**config.mk**
```make
export PLATFORM = ihp-sg13g2
export DESIGN_NAME = keypoint_writer
export DESIGN_NICKNAME = d
export VERILOG_FILES = /design/src/rtl/sift_pkg.sv /design/src/rtl/kp_queue.sv /design/src/rtl/keypoint_writer.sv
export SDC_FILE = /design/constraint.sdc
export NUM_CORES = 1
export LEC_CHECK = 0
export ABC_AREA = 1
export ABC_CLOCK_PERIOD_IN_PS = 1350
export BUFFER_PORTS_ARGS = -buffer_cell sg13g2_buf_2
export CAP_MARGIN = 20
export CORE_ASPECT_RATIO = 0.5
export CORE_MARGIN = 20
export CORE_UTILIZATION = 30
export CTS_CLUSTER_DIAMETER = 80
export DETAILED_ROUTE_END_ITERATION = 12
export GPL_ROUTABILITY_DRIVEN = 0
export PLACE_DENSITY = 0.5
export SYNTH_ARGS = -nofsm -noshare
export SYNTH_HDL_FRONTEND = slang
export SYNTH_SLANG_ARGS = --single-unit
```
**constraint.sdc**
```tcl
create_clock -name clk -period 1.35 [get_ports clk]
set_input_delay 0.2025 -clock clk [delete_from_list [all_inputs] [get_ports clk]]
set_output_delay 0.2025 -clock clk [all_outputs]
set_load 0.01 [all_outputs]
```
**src/rtl/sift_pkg.sv**
```systemverilog
// Shared types and keypoint word layout for the keypoint writer.
// Optional build macro: KEYPOINT_POLARITY_EN adds a polarity bit to each keypoint word.
package sift_pkg;

  typedef enum logic [1:0] {
    KP_IDLE    = 2'd0,
    KP_COLLECT = 2'd1,
    KP_DRAIN   = 2'd2,
    KP_DONE    = 2'd3
  } kp_state_t;

  // Reference image geometry (64x64)
  localparam int unsigned KP_DIMENSION = 64;
  localparam int unsigned KP_COORD_W   = $clog2(KP_DIMENSION);

`ifdef KEYPOINT_POLARITY_EN
  localparam int unsigned KP_POL_W   = 1;
  localparam int unsigned KP_WIDTH   = 2 + 2 * KP_COORD_W;
  localparam int unsigned KP_POL_BIT = 2 * KP_COORD_W;
`else
  localparam int unsigned KP_POL_W   = 0;
  localparam int unsigned KP_WIDTH   = 1 + 2 * KP_COORD_W;
`endif

  // Field offsets inside the keypoint word: {layer, [polarity], x, y}
  localparam int unsigned KP_Y_LSB     = 0;
  localparam int unsigned KP_X_LSB     = KP_COORD_W;
  localparam int unsigned KP_LAYER_BIT = KP_WIDTH - 1;

  // Same layout, for an arbitrary coordinate width
  function automatic int unsigned kp_width(input int unsigned coord_w);
    return 1 + KP_POL_W + 2 * coord_w;
  endfunction

  function automatic int unsigned kp_x_lsb(input int unsigned coord_w);
    return coord_w;
  endfunction

  function automatic int unsigned kp_pol_bit(input int unsigned coord_w);
    return 2 * coord_w;
  endfunction

  function automatic int unsigned kp_layer_bit(input int unsigned coord_w);
    return 2 * coord_w + KP_POL_W;
  endfunction

endpackage

```
**src/rtl/kp_queue.sv**
```systemverilog
// Pending-keypoint FIFO: two writes and one read per cycle, DEPTH a power of two.
// Free count reflects start-of-cycle occupancy; a same-cycle read does not make room.
module kp_queue #(
  parameter int unsigned DEPTH = 4,
  parameter int unsigned W     = 13,
  localparam int unsigned PW   = $clog2(DEPTH),
  localparam int unsigned CW   = PW + 1
) (
  input  logic          clk,
  input  logic          rst_n,
  input  logic          clear_i,
  input  logic          wr0_en_i,
  input  logic [W-1:0]  wr0_data_i,
  input  logic          wr1_en_i,
  input  logic [W-1:0]  wr1_data_i,
  input  logic          rd_en_i,
  output logic [W-1:0]  rd_data_o,
  output logic          full_o,
  output logic          empty_o,
  output logic [CW-1:0] free_o
);

  logic [W-1:0]  mem_q [DEPTH];
  logic [PW-1:0] wr_ptr_q;
  logic [PW-1:0] rd_ptr_q;
  logic [CW-1:0] cnt_q;
  logic [PW-1:0] wr1_ptr_c;

  assign wr1_ptr_c = wr_ptr_q + PW'(wr0_en_i);
  assign rd_data_o = mem_q[rd_ptr_q];
  assign full_o    = (cnt_q == CW'(DEPTH));
  assign empty_o   = (cnt_q == '0);
  assign free_o    = CW'(DEPTH) - cnt_q;

  // Storage; layer-1 entry lands ahead of the layer-2 entry
  always_ff @(posedge clk) begin
    if (wr0_en_i) mem_q[wr_ptr_q]  <= wr0_data_i;
    if (wr1_en_i) mem_q[wr1_ptr_c] <= wr1_data_i;
  end

  // Pointer and occupancy bookkeeping
  always_ff @(posedge clk or negedge rst_n) begin
    if (!rst_n) begin
      wr_ptr_q <= '0;
      rd_ptr_q <= '0;
      cnt_q    <= '0;
    end else if (clear_i) begin
      wr_ptr_q <= '0;
      rd_ptr_q <= '0;
      cnt_q    <= '0;
    end else begin
      wr_ptr_q <= wr_ptr_q + PW'(wr0_en_i) + PW'(wr1_en_i);
      rd_ptr_q <= rd_ptr_q + PW'(rd_en_i);
      cnt_q    <= cnt_q + CW'(wr0_en_i) + CW'(wr1_en_i) - CW'(rd_en_i);
    end
  end

endmodule

```
**src/rtl/keypoint_writer.sv**
```systemverilog
// Collects extrema from the two-layer extrema checker, queues them and writes
// them to the keypoint BRAM, one word per cycle, tracking count and overflow.
// Optional build macro: KEYPOINT_POLARITY_EN (adds the polarity bit to kp_data).
module keypoint_writer
  import sift_pkg::*;
#(
  parameter int unsigned DIMENSION     = 64,
  parameter int unsigned MAX_KEYPOINTS = 1024,
  parameter int unsigned QUEUE_DEPTH   = 4,
  localparam int unsigned COORD_W      = $clog2(DIMENSION),
  localparam int unsigned AW           = $clog2(MAX_KEYPOINTS),
  localparam int unsigned CNT_W        = AW + 1,
  localparam int unsigned KP_W         = kp_width(COORD_W),
  localparam int unsigned FREE_W       = $clog2(QUEUE_DEPTH) + 1
) (
  input  logic               clk,
  input  logic               rst_in,
  input  logic               enable,
  input  logic [COORD_W-1:0] x,
  input  logic [COORD_W-1:0] y,
  input  logic               first_is_extremum,
  input  logic               second_is_extremum,
  input  logic               first_is_max,
  input  logic               second_is_max,
  input  logic               done_checking,
  output logic [AW-1:0]      kp_addr,
  output logic [KP_W-1:0]    kp_data,
  output logic               kp_we,
  output logic [CNT_W-1:0]   kp_count,
  output logic               overflow,
  output logic               done
);

  localparam int unsigned X_LSB     = kp_x_lsb(COORD_W);
  localparam int unsigned LAYER_BIT = kp_layer_bit(COORD_W);

  kp_state_t          state_q, state_d;
  logic [AW-1:0]      kp_addr_q, kp_addr_d;
  logic [KP_W-1:0]    kp_data_q, kp_data_d;
  logic               kp_we_q, kp_we_d;
  logic [CNT_W-1:0]   kp_count_q, kp_count_d;
  logic               overflow_q, overflow_d;
  logic               done_q, done_d;

  logic               q_clear_c;
  logic               q_wr0_c;
  logic               q_wr1_c;
  logic               q_rd_c;
  logic [KP_W-1:0]    q_head;
  logic               q_full;
  logic               q_empty;
  logic [FREE_W-1:0]  q_free;
  logic [KP_W-1:0]    l1_word_c;
  logic [KP_W-1:0]    l2_word_c;

  // Pack the current coordinate into a keypoint word for each layer
  always_comb begin
    l1_word_c = '0;
    l1_word_c[0 +: COORD_W]     = y;
    l1_word_c[X_LSB +: COORD_W] = x;
    l1_word_c[LAYER_BIT]        = 1'b0;
    l2_word_c = l1_word_c;
    l2_word_c[LAYER_BIT]        = 1'b1;
`ifdef KEYPOINT_POLARITY_EN
    l1_word_c[kp_pol_bit(COORD_W)] = first_is_max;
    l2_word_c[kp_pol_bit(COORD_W)] = second_is_max;
`endif
  end

`ifndef KEYPOINT_POLARITY_EN
  // Polarity inputs have no destination in this build
  logic unused_pol_c;
  assign unused_pol_c = first_is_max ^ second_is_max;
`endif

  kp_queue #(
    .DEPTH (QUEUE_DEPTH),
    .W     (KP_W)
  ) u_queue (
    .clk        (clk),
    .rst_n      (rst_in),
    .clear_i    (q_clear_c),
    .wr0_en_i   (q_wr0_c),
    .wr0_data_i (l1_word_c),
    .wr1_en_i   (q_wr1_c),
    .wr1_data_i (l2_word_c),
    .rd_en_i    (q_rd_c),
    .rd_data_o  (q_head),
    .full_o     (q_full),
    .empty_o    (q_empty),
    .free_o     (q_free)
  );

  // Next state: enqueue/drop decisions, one dequeue per cycle, pass sequencing
  always_comb begin
    state_d    = state_q;
    kp_addr_d  = kp_addr_q;
    kp_data_d  = kp_data_q;
    kp_we_d    = 1'b0;
    kp_count_d = kp_count_q;
    overflow_d = overflow_q;
    done_d     = 1'b0;
    q_clear_c  = 1'b0;
    q_wr0_c    = 1'b0;
    q_wr1_c    = 1'b0;
    q_rd_c     = 1'b0;

    if (enable) begin
      // A new pass wipes everything pending, whatever state we were in
      state_d    = KP_COLLECT;
      kp_count_d = '0;
      overflow_d = 1'b0;
      q_clear_c  = 1'b1;
    end else begin
      if (state_q == KP_COLLECT) begin
        if (first_is_extremum) begin
          if (!q_full) q_wr0_c    = 1'b1;
          else         overflow_d = 1'b1;
        end
        if (second_is_extremum) begin
          if (q_free > FREE_W'(q_wr0_c)) q_wr1_c    = 1'b1;
          else                           overflow_d = 1'b1;
        end
      end

      if (!q_empty) begin
        q_rd_c = 1'b1;
        if (kp_count_q < CNT_W'(MAX_KEYPOINTS)) begin
          kp_we_d    = 1'b1;
          kp_addr_d  = kp_count_q[AW-1:0];
          kp_data_d  = q_head;
          kp_count_d = kp_count_q + CNT_W'(1);
        end else begin
          overflow_d = 1'b1;
        end
      end

      case (state_q)
        KP_IDLE:    state_d = KP_IDLE;
        KP_COLLECT: if (done_checking) state_d = KP_DRAIN;
        KP_DRAIN: begin
          if (q_empty) begin
            state_d = KP_DONE;
            done_d  = 1'b1;
          end
        end
        KP_DONE:    state_d = KP_IDLE;
        default:    state_d = KP_IDLE;
      endcase
    end
  end

  // State and registered outputs
  always_ff @(posedge clk or negedge rst_in) begin
    if (!rst_in) begin
      state_q    <= KP_IDLE;
      kp_addr_q  <= '0;
      kp_data_q  <= '0;
      kp_we_q    <= 1'b0;
      kp_count_q <= '0;
      overflow_q <= 1'b0;
      done_q     <= 1'b0;
    end else begin
      state_q    <= state_d;
      kp_addr_q  <= kp_addr_d;
      kp_data_q  <= kp_data_d;
      kp_we_q    <= kp_we_d;
      kp_count_q <= kp_count_d;
      overflow_q <= overflow_d;
      done_q     <= done_d;
    end
  end

  assign kp_addr  = kp_addr_q;
  assign kp_data  = kp_data_q;
  assign kp_we    = kp_we_q;
  assign kp_count = kp_count_q;
  assign overflow = overflow_q;
  assign done     = done_q;

endmodule

```
; ---- Word level (Yosys, flattened, before mapping)
; Memories as Yosys holds them, arrays and structs flattened. A register that Yosys moved wholly into a read port is not among the register bits.
; Cells that the tools add are included.
[classes]
eq_ne = 7
mux = 41
reduce_logical = 8
addsub = 8
n_lt_le_gt_ge = 2
n_bitwise = 2
[op_table]
columns = op, n
row1 = 11-bit 2-to-1 mux, 3
row2 = 1-bit 2-to-1 mux, 31
row3 = "11-bit by 1-bit adder with 11-bit output, second input constant", 1
row4 = "11-bit less-than comparator, second input constant", 1
row5 = 2-bit 2-to-1 mux, 5
row6 = 2-bit by 1-bit adder with 2-bit output, 3
row7 = 3-bit by 1-bit adder with 3-bit output, 2
row8 = "3-bit inequality test, second input constant", 2
row9 = 2-bit one-hot mux with 3 select lines, 1
row10 = "2-bit == test, second input constant", 2
row11 = 2-bit AND reduction, 2
row12 = "3-bit == test, second input constant", 1
row13 = 3-bit by 1-bit greater-than comparator with 1-bit output, 1
row14 = 3-bit logical NOT, 1
row15 = 3-bit 2-to-1 mux, 1
row16 = 3-bit AND reduction, 1
row17 = 3-bit by 1-bit subtractor with 3-bit output, 1
row18 = "3-bit subtractor, first input constant", 1
row19 = "2-bit by 1-bit == test with 1-bit output, second input constant", 1
row20 = 2-bit logical NOT, 1
row21 = "2-bit inequality test, second input constant", 1
row22 = 1-bit inverter, 2
row23 = 2-bit nonzero test, 1
row24 = 2-bit OR reduction, 1
row25 = 1-bit logical NOT, 1
[totals]
n_memories = 1
inputBits = 20
out_inout_bits = 37
ramBits = 52
ff_bits = 33
word_cells = 78
[mem_list]
columns = memory, words, width, read_ports, rd_ports_with_merged_regs, write_ports, line
row1 = u_queue.mem_q, 4, 13, 1, 1, 2, kp_queue.sv:23  ; logic [W-1:0] mem_q [DEPTH];

; ---- Longest topological paths before layout
; Gate-level depths: netlist of the first run.
[depth]
word_depth = 13
depth_mapped = 13
mapped_depth_nobuf = 13

; ---- By module
; From an unflattened synthesis of the first run, not the netlist that was laid out.
[hier_totals]
hier_cells = 537
hier_area_um2 = 8685.3
[by_module_without_submodules]
columns = mod, seq_area_each_um2, n_inst, area_per_inst_um2, cells_per_inst
row1 = kp_queue, 2890.3, 1, 5704.3, 383
row2 = keypoint_writer, 1910.6, 1, 2981.0, 154

; ---- Least setup slack after synthesis of the first run
; No wires, ideal clock.
[synth_path]
path_kind = input port to flip-flop
from = input port enable
to = memory u_queue.mem_q[1][10]
setup_ns = 0.120
slack_ns = -0.014
required_time_ns = 1.230
t_arrival_ns = 1.244
stages = 12
n_path_buf = 3
cell_sequence = buf_8 > nor3_2 > inv_2 > nor3_2 > xnor2_1 > and2_2 > nand2_2 > o21ai_1 > buf_8 > buf_16 > nor2_2 > a21oi_2
[synth_lines]
columns = element, line
row1 = from (decl), keypoint_writer.sv:18  ; input logic enable,
row2 = to (decl), kp_queue.sv:23

==> metrics.yaml, run 1 <==
p_int_w: 0.008445
min_path_type: "input pin to register"
io_buffer_count: 54
net-switching-power_w: 0.002595
cts_tree: "built"
vias_per_cell: 5.179
rsz0062_at_grt: "yes"
seqPwrFrac: 0.517
hold_viol: 0
die_h_microns: 156.8
rr_startpoint: "state_q[1]"
mappedNetlistArea_sq_um: 8183
maxCapViolations: 0
row_count: 30
crit_chain: "nor3_2 -> inv_2 -> nor3_2 -> inv_2 -> nor2_2 -> xnor2_1 -> nand2b_2 -> nand2_2 -> buf_8 -> buf_2 -> nor2_2 -> a21oi_2"
switching_share: 0.2350
grt.total_usage: 0.04653
clkSinkCount: 98
io_pins: 57
wirelength_microns: 14970
overflow: 0
ctsLongestPathBuffers: 2
slowest_stage: "dfrbpq_2"
synth_seq_area_share: 0.5867
n_antenna_cell: 0
hold_end: "u_queue.mem_q[2][11]"
dieArea_sq_um: 42890
dieWidth_microns: 273.6
outcome: "finished with violations"
syn_avg_cell_area_sq_um: 17.23
worstPathMaxFanout: 6
vias: 3553
taps: 0
core-area_sq_um: 26450
firstDrtPassIters: 4
setup_viol: 21
postRouteAntennaNets: 0
slowest_delay_ps: 190
synthCells: 475
final_cell_mix: "dfrbpq_1, buf_2, buf_1"
tightest_slew_ps: 265.3
initial_utilization: 0.3093
cts_root_buffer: "buf_8"
dpl_worst_slack_ps: -135.0
p_leak_nw: 1044
route.detailed.drc: 0
critical_path.startpoint_type: "register"
end_kind: "register"
reg2regPathDepth: 12
r2r_slack_ps: -60
clk_pin_slew_ps: 30
htree_levels: 4
numCtsBuffers: 17
syn_to_final_growth_pct: 32.88
grt_pass1_wl_microns: 23190
finClkSkew_ps: 4.310
rr_endpoint: "u_queue.mem_q[0][5]"
hold_start: "x[5]"
ir_drop_uv: 8473
fmax_mhz: 710.7
synth-seq-cells: 98
layout.nets: 694
yosys_warnings: 1
hold_depth: 3
power_density_nw_per_um2: 1015
dp_hpwl_microns: 11160
critPathRequiredTime_ps: 1520
stdcell_area_sq_um: 10870
fin_crit_ps: 1407
clk_latency_ps: 290
arrival_ps: 1580
p_clk_frac: 0.245
drt_iter0_drc: 118
drive_gt1_frac: 0.2580
finalMaxSlewViolations: 0
violations: "max-fanout violations, negative setup slack"
synth_cell_types: 26
placed_area_sq_um: 9498
grt_pass1_vias: 3736
final_common_cell: "dfrbpq_1"
grt_start_max_net_pins: 17
max_slew_margin: 0.8942
wl_per_cell_microns: 21.82
crit_type: "register to register"
antenna_found_initial: 0
power_frac_comb: 0.238
drv_fanout: 1
period_share: 1.042
setup_slack_ps: -57.04
## worst max-delay path by stage
stage / from / to / slack [ps]
finish: state_q[1] / u_queue.mem_q[0][5] / -60
global placement: enable / u_queue.mem_q[1][5] / -90
floorplan: enable / u_queue.mem_q[1][11] / -10
detailed placement: enable / u_queue.mem_q[1][3] / -140
global route: state_q[0] / u_queue.mem_q[2][2] / -190
CTS: state_q[1] / u_queue.mem_q[1][5] / -70
## flip-flops by register name (all words and copies together), names as in the netlist
name              count
u_queue.rd_ptr_q      2
kp_we                 1
u_queue.mem_q        52
overflow              1
done                  1
state_q               2
kp_addr              10
u_queue.wr_ptr_q      2
kp_data              13
kp_count             11
u_queue.cnt_q         3
## power by group through the flow
stage          combinational (W)  sequential (W)  clock [W]
6_report                 0.00263         0.00571    0.00271
5_1_grt                  0.00294         0.00578    0.00287
4_1_cts                  0.00244         0.00568    0.00277
3_5_place_dp             0.00238         0.00570          0
3_3_place_gp             0.00236         0.00570          0
2_1_floorplan            0.00146         0.00570          0
## stage by stage
step	cells	power (W)	TNS [ps]	utilization	hold WS, ps
after floorplan	526	0.007163	-69.62	-	262.0
after global placement	635	0.008052	-3184	0.3591	278.0
after detailed placement	635	0.008087	-4821	0.3591	278.7
after CTS	675	0.01089	-1044	0.3955	63.24
after global routing	686	0.01159	-6271	0.4110	55.84
final	686	0.01104	-556.1	0.4110	77.92
## synthesized netlist by cell type
cell	n	area, sq um
o21ai_1	59	535.2
inv_2	2	14.52
nand3_1	7	63.50
a21oi_2	8	116.1
nand4_1	2	21.77
inv_1	54	293.9
buf_1	11	79.83
mux2_1	19	344.7
nor3_2	2	32.66
a21oi_1	56	508.0
nor2b_1	5	45.36
and2_2	1	10.89
buf_8	4	94.35
nand2_2	4	43.55
nor3_1	11	99.79
dfrbpq_1	98	4801
nand2_1	33	239.5
a22oi_1	1	10.85
buf_2	3	27.22
tiehi	1	7.258
buf_4	2	29.03
nand2b_1	4	36.29
buf_16	1	45.36
nor2_2	8	87.09
xnor2_1	3	43.55
nor2_1	76	551.6
## repair_timing
item	in CTS	in global routing
endpoints found under the setup margin	49	56
cloned	0	0
hold buffers	0	0
pin swaps	0	13
setup buffers	9	12
gates resized for setup	10	61
## critical path: cells and delay by family (launching register included)
family / cells / cell delay [ps]
simple gates: 6 / 590
compound gates: 1 / 40
xor+xnor: 1 / 160
buf+inv: 4 / 300
flops: 1 / 190
## kinds of logic (layout without fill, tap and decap cells)
group / after synthesis / in the layout / share of synthesized area
XOR/XNOR: 3 / 3 / 0.005322
other: 1 / 52 / 0.0008869
multiplexers: 19 / 19 / 0.04213
AND/OR/NAND/NOR: 153 / 153 / 0.1506
buffers and inverters: 77 / 237 / 0.07140
AO/OA/AOI/OAI: 124 / 124 / 0.1430
flip-flops: 98 / 98 / 0.5867
## area by class of cell
| type | instances | area (sq um) |
|---|---|---|
| fill | 1641 | 15580 |
| sequential | 98 | 4806 |
| multi-input combinational | 299 | 2990 |
| timing repair buffer | 150 | 1559 |
| clock buffer | 17 | 749.3 |
| tie | 52 | 377.4 |
| inverter | 56 | 315.7 |
| clock inverter | 14 | 76.20 |
## routing by layer
layer / vias up / routed length, microns / GRT usage / share of wire
Metal2: 1553 / 8513 / 0.1123 / 0.57
Metal5: - / 0 / 0 / 0
Metal1: 1992 / - / - / -
Metal4: 0 / 15 / 0 / 0.0010
Metal3: 8 / 6441 / 0.07762 / 0.43
Power figures use the tool's default switching activity.
==> run 2, diff against run 1 <==
PLACE_DENSITY = 0.59   (was 0.5)
==> run 2 against run 1 <==
The run still ends with max-fanout violations, negative setup slack unresolved. Total power grew 1.8%. Via count grew 2.3%. Final cell count grew 1.3%. Register-to-register slack gained 20 ps. Combinational power grew 7%. Sequential power is essentially flat. Critical endpoint is now u_queue.mem_q[3][11]. Largest cell class unchanged. Highest routed layer unchanged.
==> metrics.yaml, run 2 (same netlist as run 1, synthesis figures left out) <==
grt.total_usage: 0.04775  # +0.001220
finalPower_w: 0.01124  # +1.8%
vias: 3634  # +2.3%
grt_start_max_net_pins: 17  # unchanged
worst-path-buf-inv: 3  # -1
utilization: 0.4253  # +0.01427
overflow: 0  # unchanged
min_path_type: "input pin to register"
die_h_microns: 156.8  # unchanged
dpl_worst_slack_ps: -153.3  # -18.33 ps
worstPathMaxFanout: 6  # unchanged
busiest_layer: "Metal2"
violations: "max-fanout violations, negative setup slack"
row_count: 30  # unchanged
cts_root_buffer: "buf_8"
critical_path.top_delay_family: "simple AND/OR/NAND/NOR gates"
setup_viol: 27  # +29%
grt_use_metal4: 0  # unchanged
metal3_usage: 0.07714  # -0.0004802
grt_pass1_wl_microns: 23770  # +2.5%
firstDrtPassIters: 4  # unchanged
drv_fanout: 1  # unchanged
finalMaxSlewViolations: 0  # unchanged
ir_drop_uv: 7971  # -5.9%
htree_levels: 4  # unchanged
slowest_delay_ps: 190  # about the same
rsz0062_at_grt: "yes"
syn_to_final_growth_pct: 37.49
initial_utilization: 0.3093  # unchanged
antenna_found_initial: 0  # unchanged
dieWidth_microns: 273.6  # unchanged
grt_pass1_vias: 3840  # +2.8%
numCtsBuffers: 17  # unchanged
fmax_mhz: 718.8  # +1.1%
drive_gt1_frac: 0.2964  # +0.03839
stdcell_area_sq_um: 11250  # +3.5%
dieArea_sq_um: 42890  # unchanged
hold_viol: 0  # unchanged
vias_per_cell: 5.229  # +0.96%
core-area_sq_um: 26450  # unchanged
largest_register_ff_count: 52  # unchanged
postRouteAntennaNets: 0  # unchanged
slowest_stage: "dfrbpq_2"
metal2_usage: 0.1184  # +0.006185
clk_pin_slew_ps: 30  # about the same
io_buffer_count: 54  # unchanged
final_cell_mix: "dfrbpq_1, buf_1, inv_1"
clkSinkCount: 98  # unchanged
final_common_cell: "dfrbpq_1"
wirelength_microns: 15340  # +2.4%
drt_iter0_drc: 122  # +3.4%
arrival_ps: 1560  # -20 ps
ctsLongestPathBuffers: 2  # unchanged
crit_chain: "nor3_2 -> inv_2 -> nor3_2 -> xnor2_1 -> and2_2 -> nand2_2 -> nand2_2 -> buf_1 -> buf_1 -> nor2_2 -> a21oi_2"
outcome: "finished with violations"
postCtsHoldBufs: 0  # unchanged
wl_per_cell_microns: 22.06  # +1.1%
tns_ps: -271.4  # +284.7 ps
route.detailed.drc: 0  # unchanged
tightest_slew_ps: 260.4  # -4.923 ps
layout.nets: 703  # +1.3%
critPathRequiredTime_ps: 1520  # about the same
placed_area_sq_um: 9595  # +1.0%
finClkSkew_ps: 2.921  # -1.388 ps
setup_slack_ps: -41.20  # +15.83 ps
power_density_nw_per_um2: 998.7  # -1.6%
clk_latency_ps: 300  # about the same
taps: 0  # unchanged
top_register: "u_queue.mem_q"
n_antenna_cell: 0  # unchanged
dp_hpwl_microns: 11110  # -0.44%
period_share: 1.031  # -0.01173
cts_tree: "built"
fin_crit_ps: 1391  # -15.83 ps
crit_type: "register to register"
maxCapViolations: 0  # unchanged
critical_path.startpoint_type: "register"
io_pins: 57  # unchanged
max_slew_margin: 0.8961  # +0.001963
end_kind: "register"
p_leak_nw: 1029  # -1.5%
## run 2: report_power, final
group	internal (W)	switching (W)	total, W
combinational	0.00143	0.00138	0.00282
clock	0.00180	0.000898	0.00270
sequential	0.00535	0.000370	0.00572
total	0.00858	0.00265	0.0112
## run 2: per-stage QoR
stage | hold slack, ps | instances
final | 74.70 | 695
after global routing | 65.35 | 695
after CTS | 62.36 | 685
after detailed placement | 287.8 | 636
after global placement | 275.4 | 636
after floorplan | 262.0 | 526
## run 2: metal layers
layer / wire length (microns) / part of all wire
Metal4: 186 / 0.012
Metal3: 6252 / 0.41
Metal5: 0 / 0
Metal2: 8896 / 0.58
## run 2: final cells by class
| class | count | area (sq um) |
|---|---|---|
| fill | 1614 | 15200 |
| sequential | 98 | 4806 |
| multi-input combinational | 299 | 3104 |
| timing repair buffer | 159 | 1825 |
| clock buffer | 17 | 749.3 |
| tie | 52 | 377.4 |
| inverter | 56 | 312.1 |
| clock inverter | 14 | 76.20 |
## run 2: worst paths after layout
| kind | depth (start not counted) | slack [ps] | endpoint | start |
|---|---|---|---|---|
| max in group asynchronous | 3 | 720 | kp_addr[4] | rst_in |
| worst max register to register | 11 | -40 | u_queue.mem_q[3][11] | state_q[1] |
| worst max-delay path | 11 | -40 | u_queue.mem_q[3][11] | state_q[1] |
| worst min register to register | 1 | 290 | u_queue.rd_ptr_q[1] | u_queue.rd_ptr_q[1] |
| min in group asynchronous | 1 | 130 | kp_count[6] | rst_in |
| worst min-delay path | 3 | 70 | u_queue.mem_q[2][0] | y[0] |
## run 2: repair_timing
action / in CTS / in global routing
gates resized for setup: 34 / 66
pin swaps: 5 / 10
endpoints found under the setup margin: 36 / 56
setup buffers: 18 / 14
## run 2: worst register-to-register path, stage delays in order, from the launching register on
cell and delay (ps):
dfrbpq_2 190, nor3_2 120, inv_2 50, nor3_2 160, xnor2_1 140, and2_2 160
nand2_2 60, nand2_2 100, buf_1 100, buf_1 70, nor2_2 40, a21oi_2 70
==> run 3, diff against run 2 <==
CORE_UTILIZATION = 35   (was 30)
PLACE_DENSITY = 0.66   (was 0.59)
==> run 3 against run 2 <==
The run still ends with max-fanout violations, negative setup slack unresolved. Largest power group unchanged. Sequential share of layout area increased by 0.87 points. Critical path depth increased by 1. Clock power about the same.
==> metrics.yaml, run 3 (same netlist as run 1, synthesis figures left out) <==
maxCapViolations: 0  # unchanged
dpl.cell_count: 640  # +0.63%
cp.depth: 12  # +1
r2r_slack_ps: -60  # about the same
cts_root_buffer: "buf_8"
placed_area_sq_um: 9515  # -0.83%
max_slew_margin: 0.9139  # +0.01780
drt_iter0_drc: 137  # +12%
clkSinkCount: 98  # unchanged
grt_start_max_net_pins: 17  # unchanged
outcome: "finished with violations"
dieWidth_microns: 256.2  # -6.3%
vias: 3586  # -1.3%
slowest_delay_ps: 180  # about the same
critical_path.top_delay_family: "simple AND/OR/NAND/NOR gates"
critical_path.startpoint_type: "register"
ctsLongestPathBuffers: 2  # unchanged
setup_slack_ps: -56.04  # -14.84 ps
wl_metal2_microns: 8936  # +0.45%
startpoint: "state_q[0]"
route.metal4.wl_microns: 179  # -3.8%
path_common_cell: "inv_2"
p_int_w: 0.008396  # -2.2%
numCtsBuffers: 17  # unchanged
rsz0062_at_grt: "yes"
n_antenna_cell: 0  # unchanged
worst-path-buf-inv: 4  # +1
top_register: "u_queue.mem_q"
die_h_microns: 148.1  # -5.5%
grt.total_usage: 0.05080  # +0.003050
postCtsHoldBufs: 0  # unchanged
layout.nets: 694  # -1.3%
setup_viol: 24  # -11%
final_cell_mix: "dfrbpq_1, buf_1, inv_1"
clk_pin_slew_ps: 30  # about the same
routed-wl-metal3_microns: 5915  # -5.4%
grt_pass1_wl_microns: 22560  # -5.1%
io_buffer_count: 54  # unchanged
row_count: 27  # -10%
finClkSkew_ps: 10.67  # +7.748 ps
period_share: 1.042  # +0.01099
crit_chain: "inv_2 -> nor3_2 -> inv_2 -> nor3_2 -> inv_2 -> nor2_2 -> xnor2_1 -> nand2b_2 -> nand2_2 -> buf_1 -> nor2_1 -> a21oi_1"
endpoint: "u_queue.mem_q[0][1]"
fill_cells: 1246  # -23%
core-area_sq_um: 22050  # -17%
wl_per_cell_microns: 21.96  # -0.49%
firstDrtPassIters: 4  # unchanged
p_clk_frac: 0.245  # +0.004
stdcell_count: 686  # -1.3%
min_path_type: "input pin to register"
antenna_found_initial: 0  # unchanged
fin_crit_ps: 1406  # +14.84 ps
hold_viol: 0  # unchanged
cts_tree: "built"
postRouteAntennaNets: 0  # unchanged
overflow: 0  # unchanged
syn_to_final_growth_pct: 34.63
tightest_slew_ps: 215.8  # -44.62 ps
p_leak_nw: 770.9  # -25%
rr_endpoint: "u_queue.mem_q[0][1]"
vias_per_cell: 5.227  # about the same
finalMaxSlewViolations: 0  # unchanged
slowest_stage: "dfrbpq_2"
dpl_worst_slack_ps: -102.0  # +51.34 ps
reg2regPathDepth: 12  # +1
largest_register_ff_count: 52  # unchanged
grt_pass1_vias: 3704  # -3.5%
net-switching-power_w: 0.002614  # -1.4%
arrival_ps: 1580  # +20 ps
initial_utilization: 0.3712  # +0.06187
seqPwrFrac: 0.519  # +0.010
taps: 0  # unchanged
final_common_cell: "dfrbpq_1"
crit_type: "register to register"
wirelength_microns: 15060  # -1.8%
critPathRequiredTime_ps: 1520  # about the same
end_kind: "register"
route.detailed.drc: 0  # unchanged
power_density_nw_per_um2: 999.4  # about the same
dieArea_sq_um: 37950  # -12%
io_pins: 57  # unchanged
clk_latency_ps: 300  # about the same
power_frac_comb: 0.236  # -0.015
rr_startpoint: "state_q[0]"
violations: "max-fanout violations, negative setup slack"
stdcell_area_sq_um: 11020  # -2.1%
drv_fanout: 1  # unchanged
switching_share: 0.2374  # +0.001412
fmax_mhz: 711.2  # -1.1%
drive_gt1_frac: 0.2901  # -0.006315
dp_hpwl_microns: 10890  # -1.9%
ir_drop_uv: 11120  # +40%
htree_levels: 4  # unchanged
worstPathMaxFanout: 4  # -2
run 3: cell types whose count changed in the layout (fill, tap and decap cells not counted):
cell / delta
a21oi_2: -2
buf_1: -3
buf_4: +1
buf_8: -6
nor2_1: +1
nand2_1: -4
dfrbpq_1: +2
buf_2: +1
nand2_2: +4
dfrbpq_2: -2
nor2_2: -1
a21oi_1: +2
buf_16: -2
run 3: how the worst min path moves through the flow:
stage,from,end,depth (start not counted)
2_1_floorplan,u_queue.rd_ptr_q[1],u_queue.rd_ptr_q[1],1
3_3_place_gp,u_queue.rd_ptr_q[1],u_queue.rd_ptr_q[1],1
3_5_place_dp,u_queue.mem_q[3][12],u_queue.mem_q[3][12],2
4_1_cts,x[5],u_queue.mem_q[2][11],3
5_1_grt,x[5],u_queue.mem_q[2][11],3
6_report,x[5],u_queue.mem_q[2][11],3
run 3: worst reg2reg max path: stages, from the launching register on:
cell	delay (ps)
dfrbpq_2	180
inv_2	30
nor3_2	90
inv_2	50
nor3_2	140
inv_2	60
nor2_2	70
xnor2_1	130
nand2b_2	140
nand2_2	140
buf_1	120
nor2_1	80
a21oi_1	50
run 3: power groups by stage:
| stage | clock network, W | registers [W] | logic [W] |
|---|---|---|---|
| detailed placement | 0 | 0.00570 | 0.00236 |
| CTS | 0.00275 | 0.00568 | 0.00242 |
| floorplan | 0 | 0.00570 | 0.00146 |
| global route | 0.00285 | 0.00578 | 0.00289 |
| finish | 0.00270 | 0.00571 | 0.00260 |
| global placement | 0 | 0.00569 | 0.00229 |
run 3: cell type report:
| class | count | area, sq um | share of cell area |
|---|---|---|---|
| multi-input combinational | 299 | 3104 | 0.2818 |
| clock buffer | 17 | 749.3 | 0.06802 |
| timing repair buffer | 150 | 1595 | 0.1448 |
| sequential | 98 | 4803 | 0.4359 |
| inverter | 56 | 312.1 | 0.02833 |
| clock inverter | 14 | 76.20 | 0.006917 |
| tie | 52 | 377.4 | 0.03426 |
run 3: metal layers:
| layer | vias to the layer above | part of all wire | GRT usage |
|---|---|---|---|
| Metal5 | - | 0.0020 | 0 |
| Metal4 | 5 | 0.012 | 0 |
| Metal3 | 33 | 0.39 | 0.07836 |
| Metal2 | 1558 | 0.59 | 0.1311 |
| Metal1 | 1990 | - | - |
run 3: metrics by stage:
step	hold slack [ps]	util	TNS, ps	power, W
CTS	58.54	0.4778	-614.1	0.01085
floorplan	262.0	-	-69.62	0.007163
global route	49.38	0.4998	-6372	0.01151
global placement	274.3	0.4316	-2511	0.007982
detailed placement	288.7	0.4316	-3212	0.008059
finish	71.43	0.4998	-389.3	0.01101
run 3: what timing repair did:
action,4_1_cts,5_1_grt
gates resized for setup,23,73
setup buffers,10,9
setup endpoints to repair,47,57
pin swaps,2,5
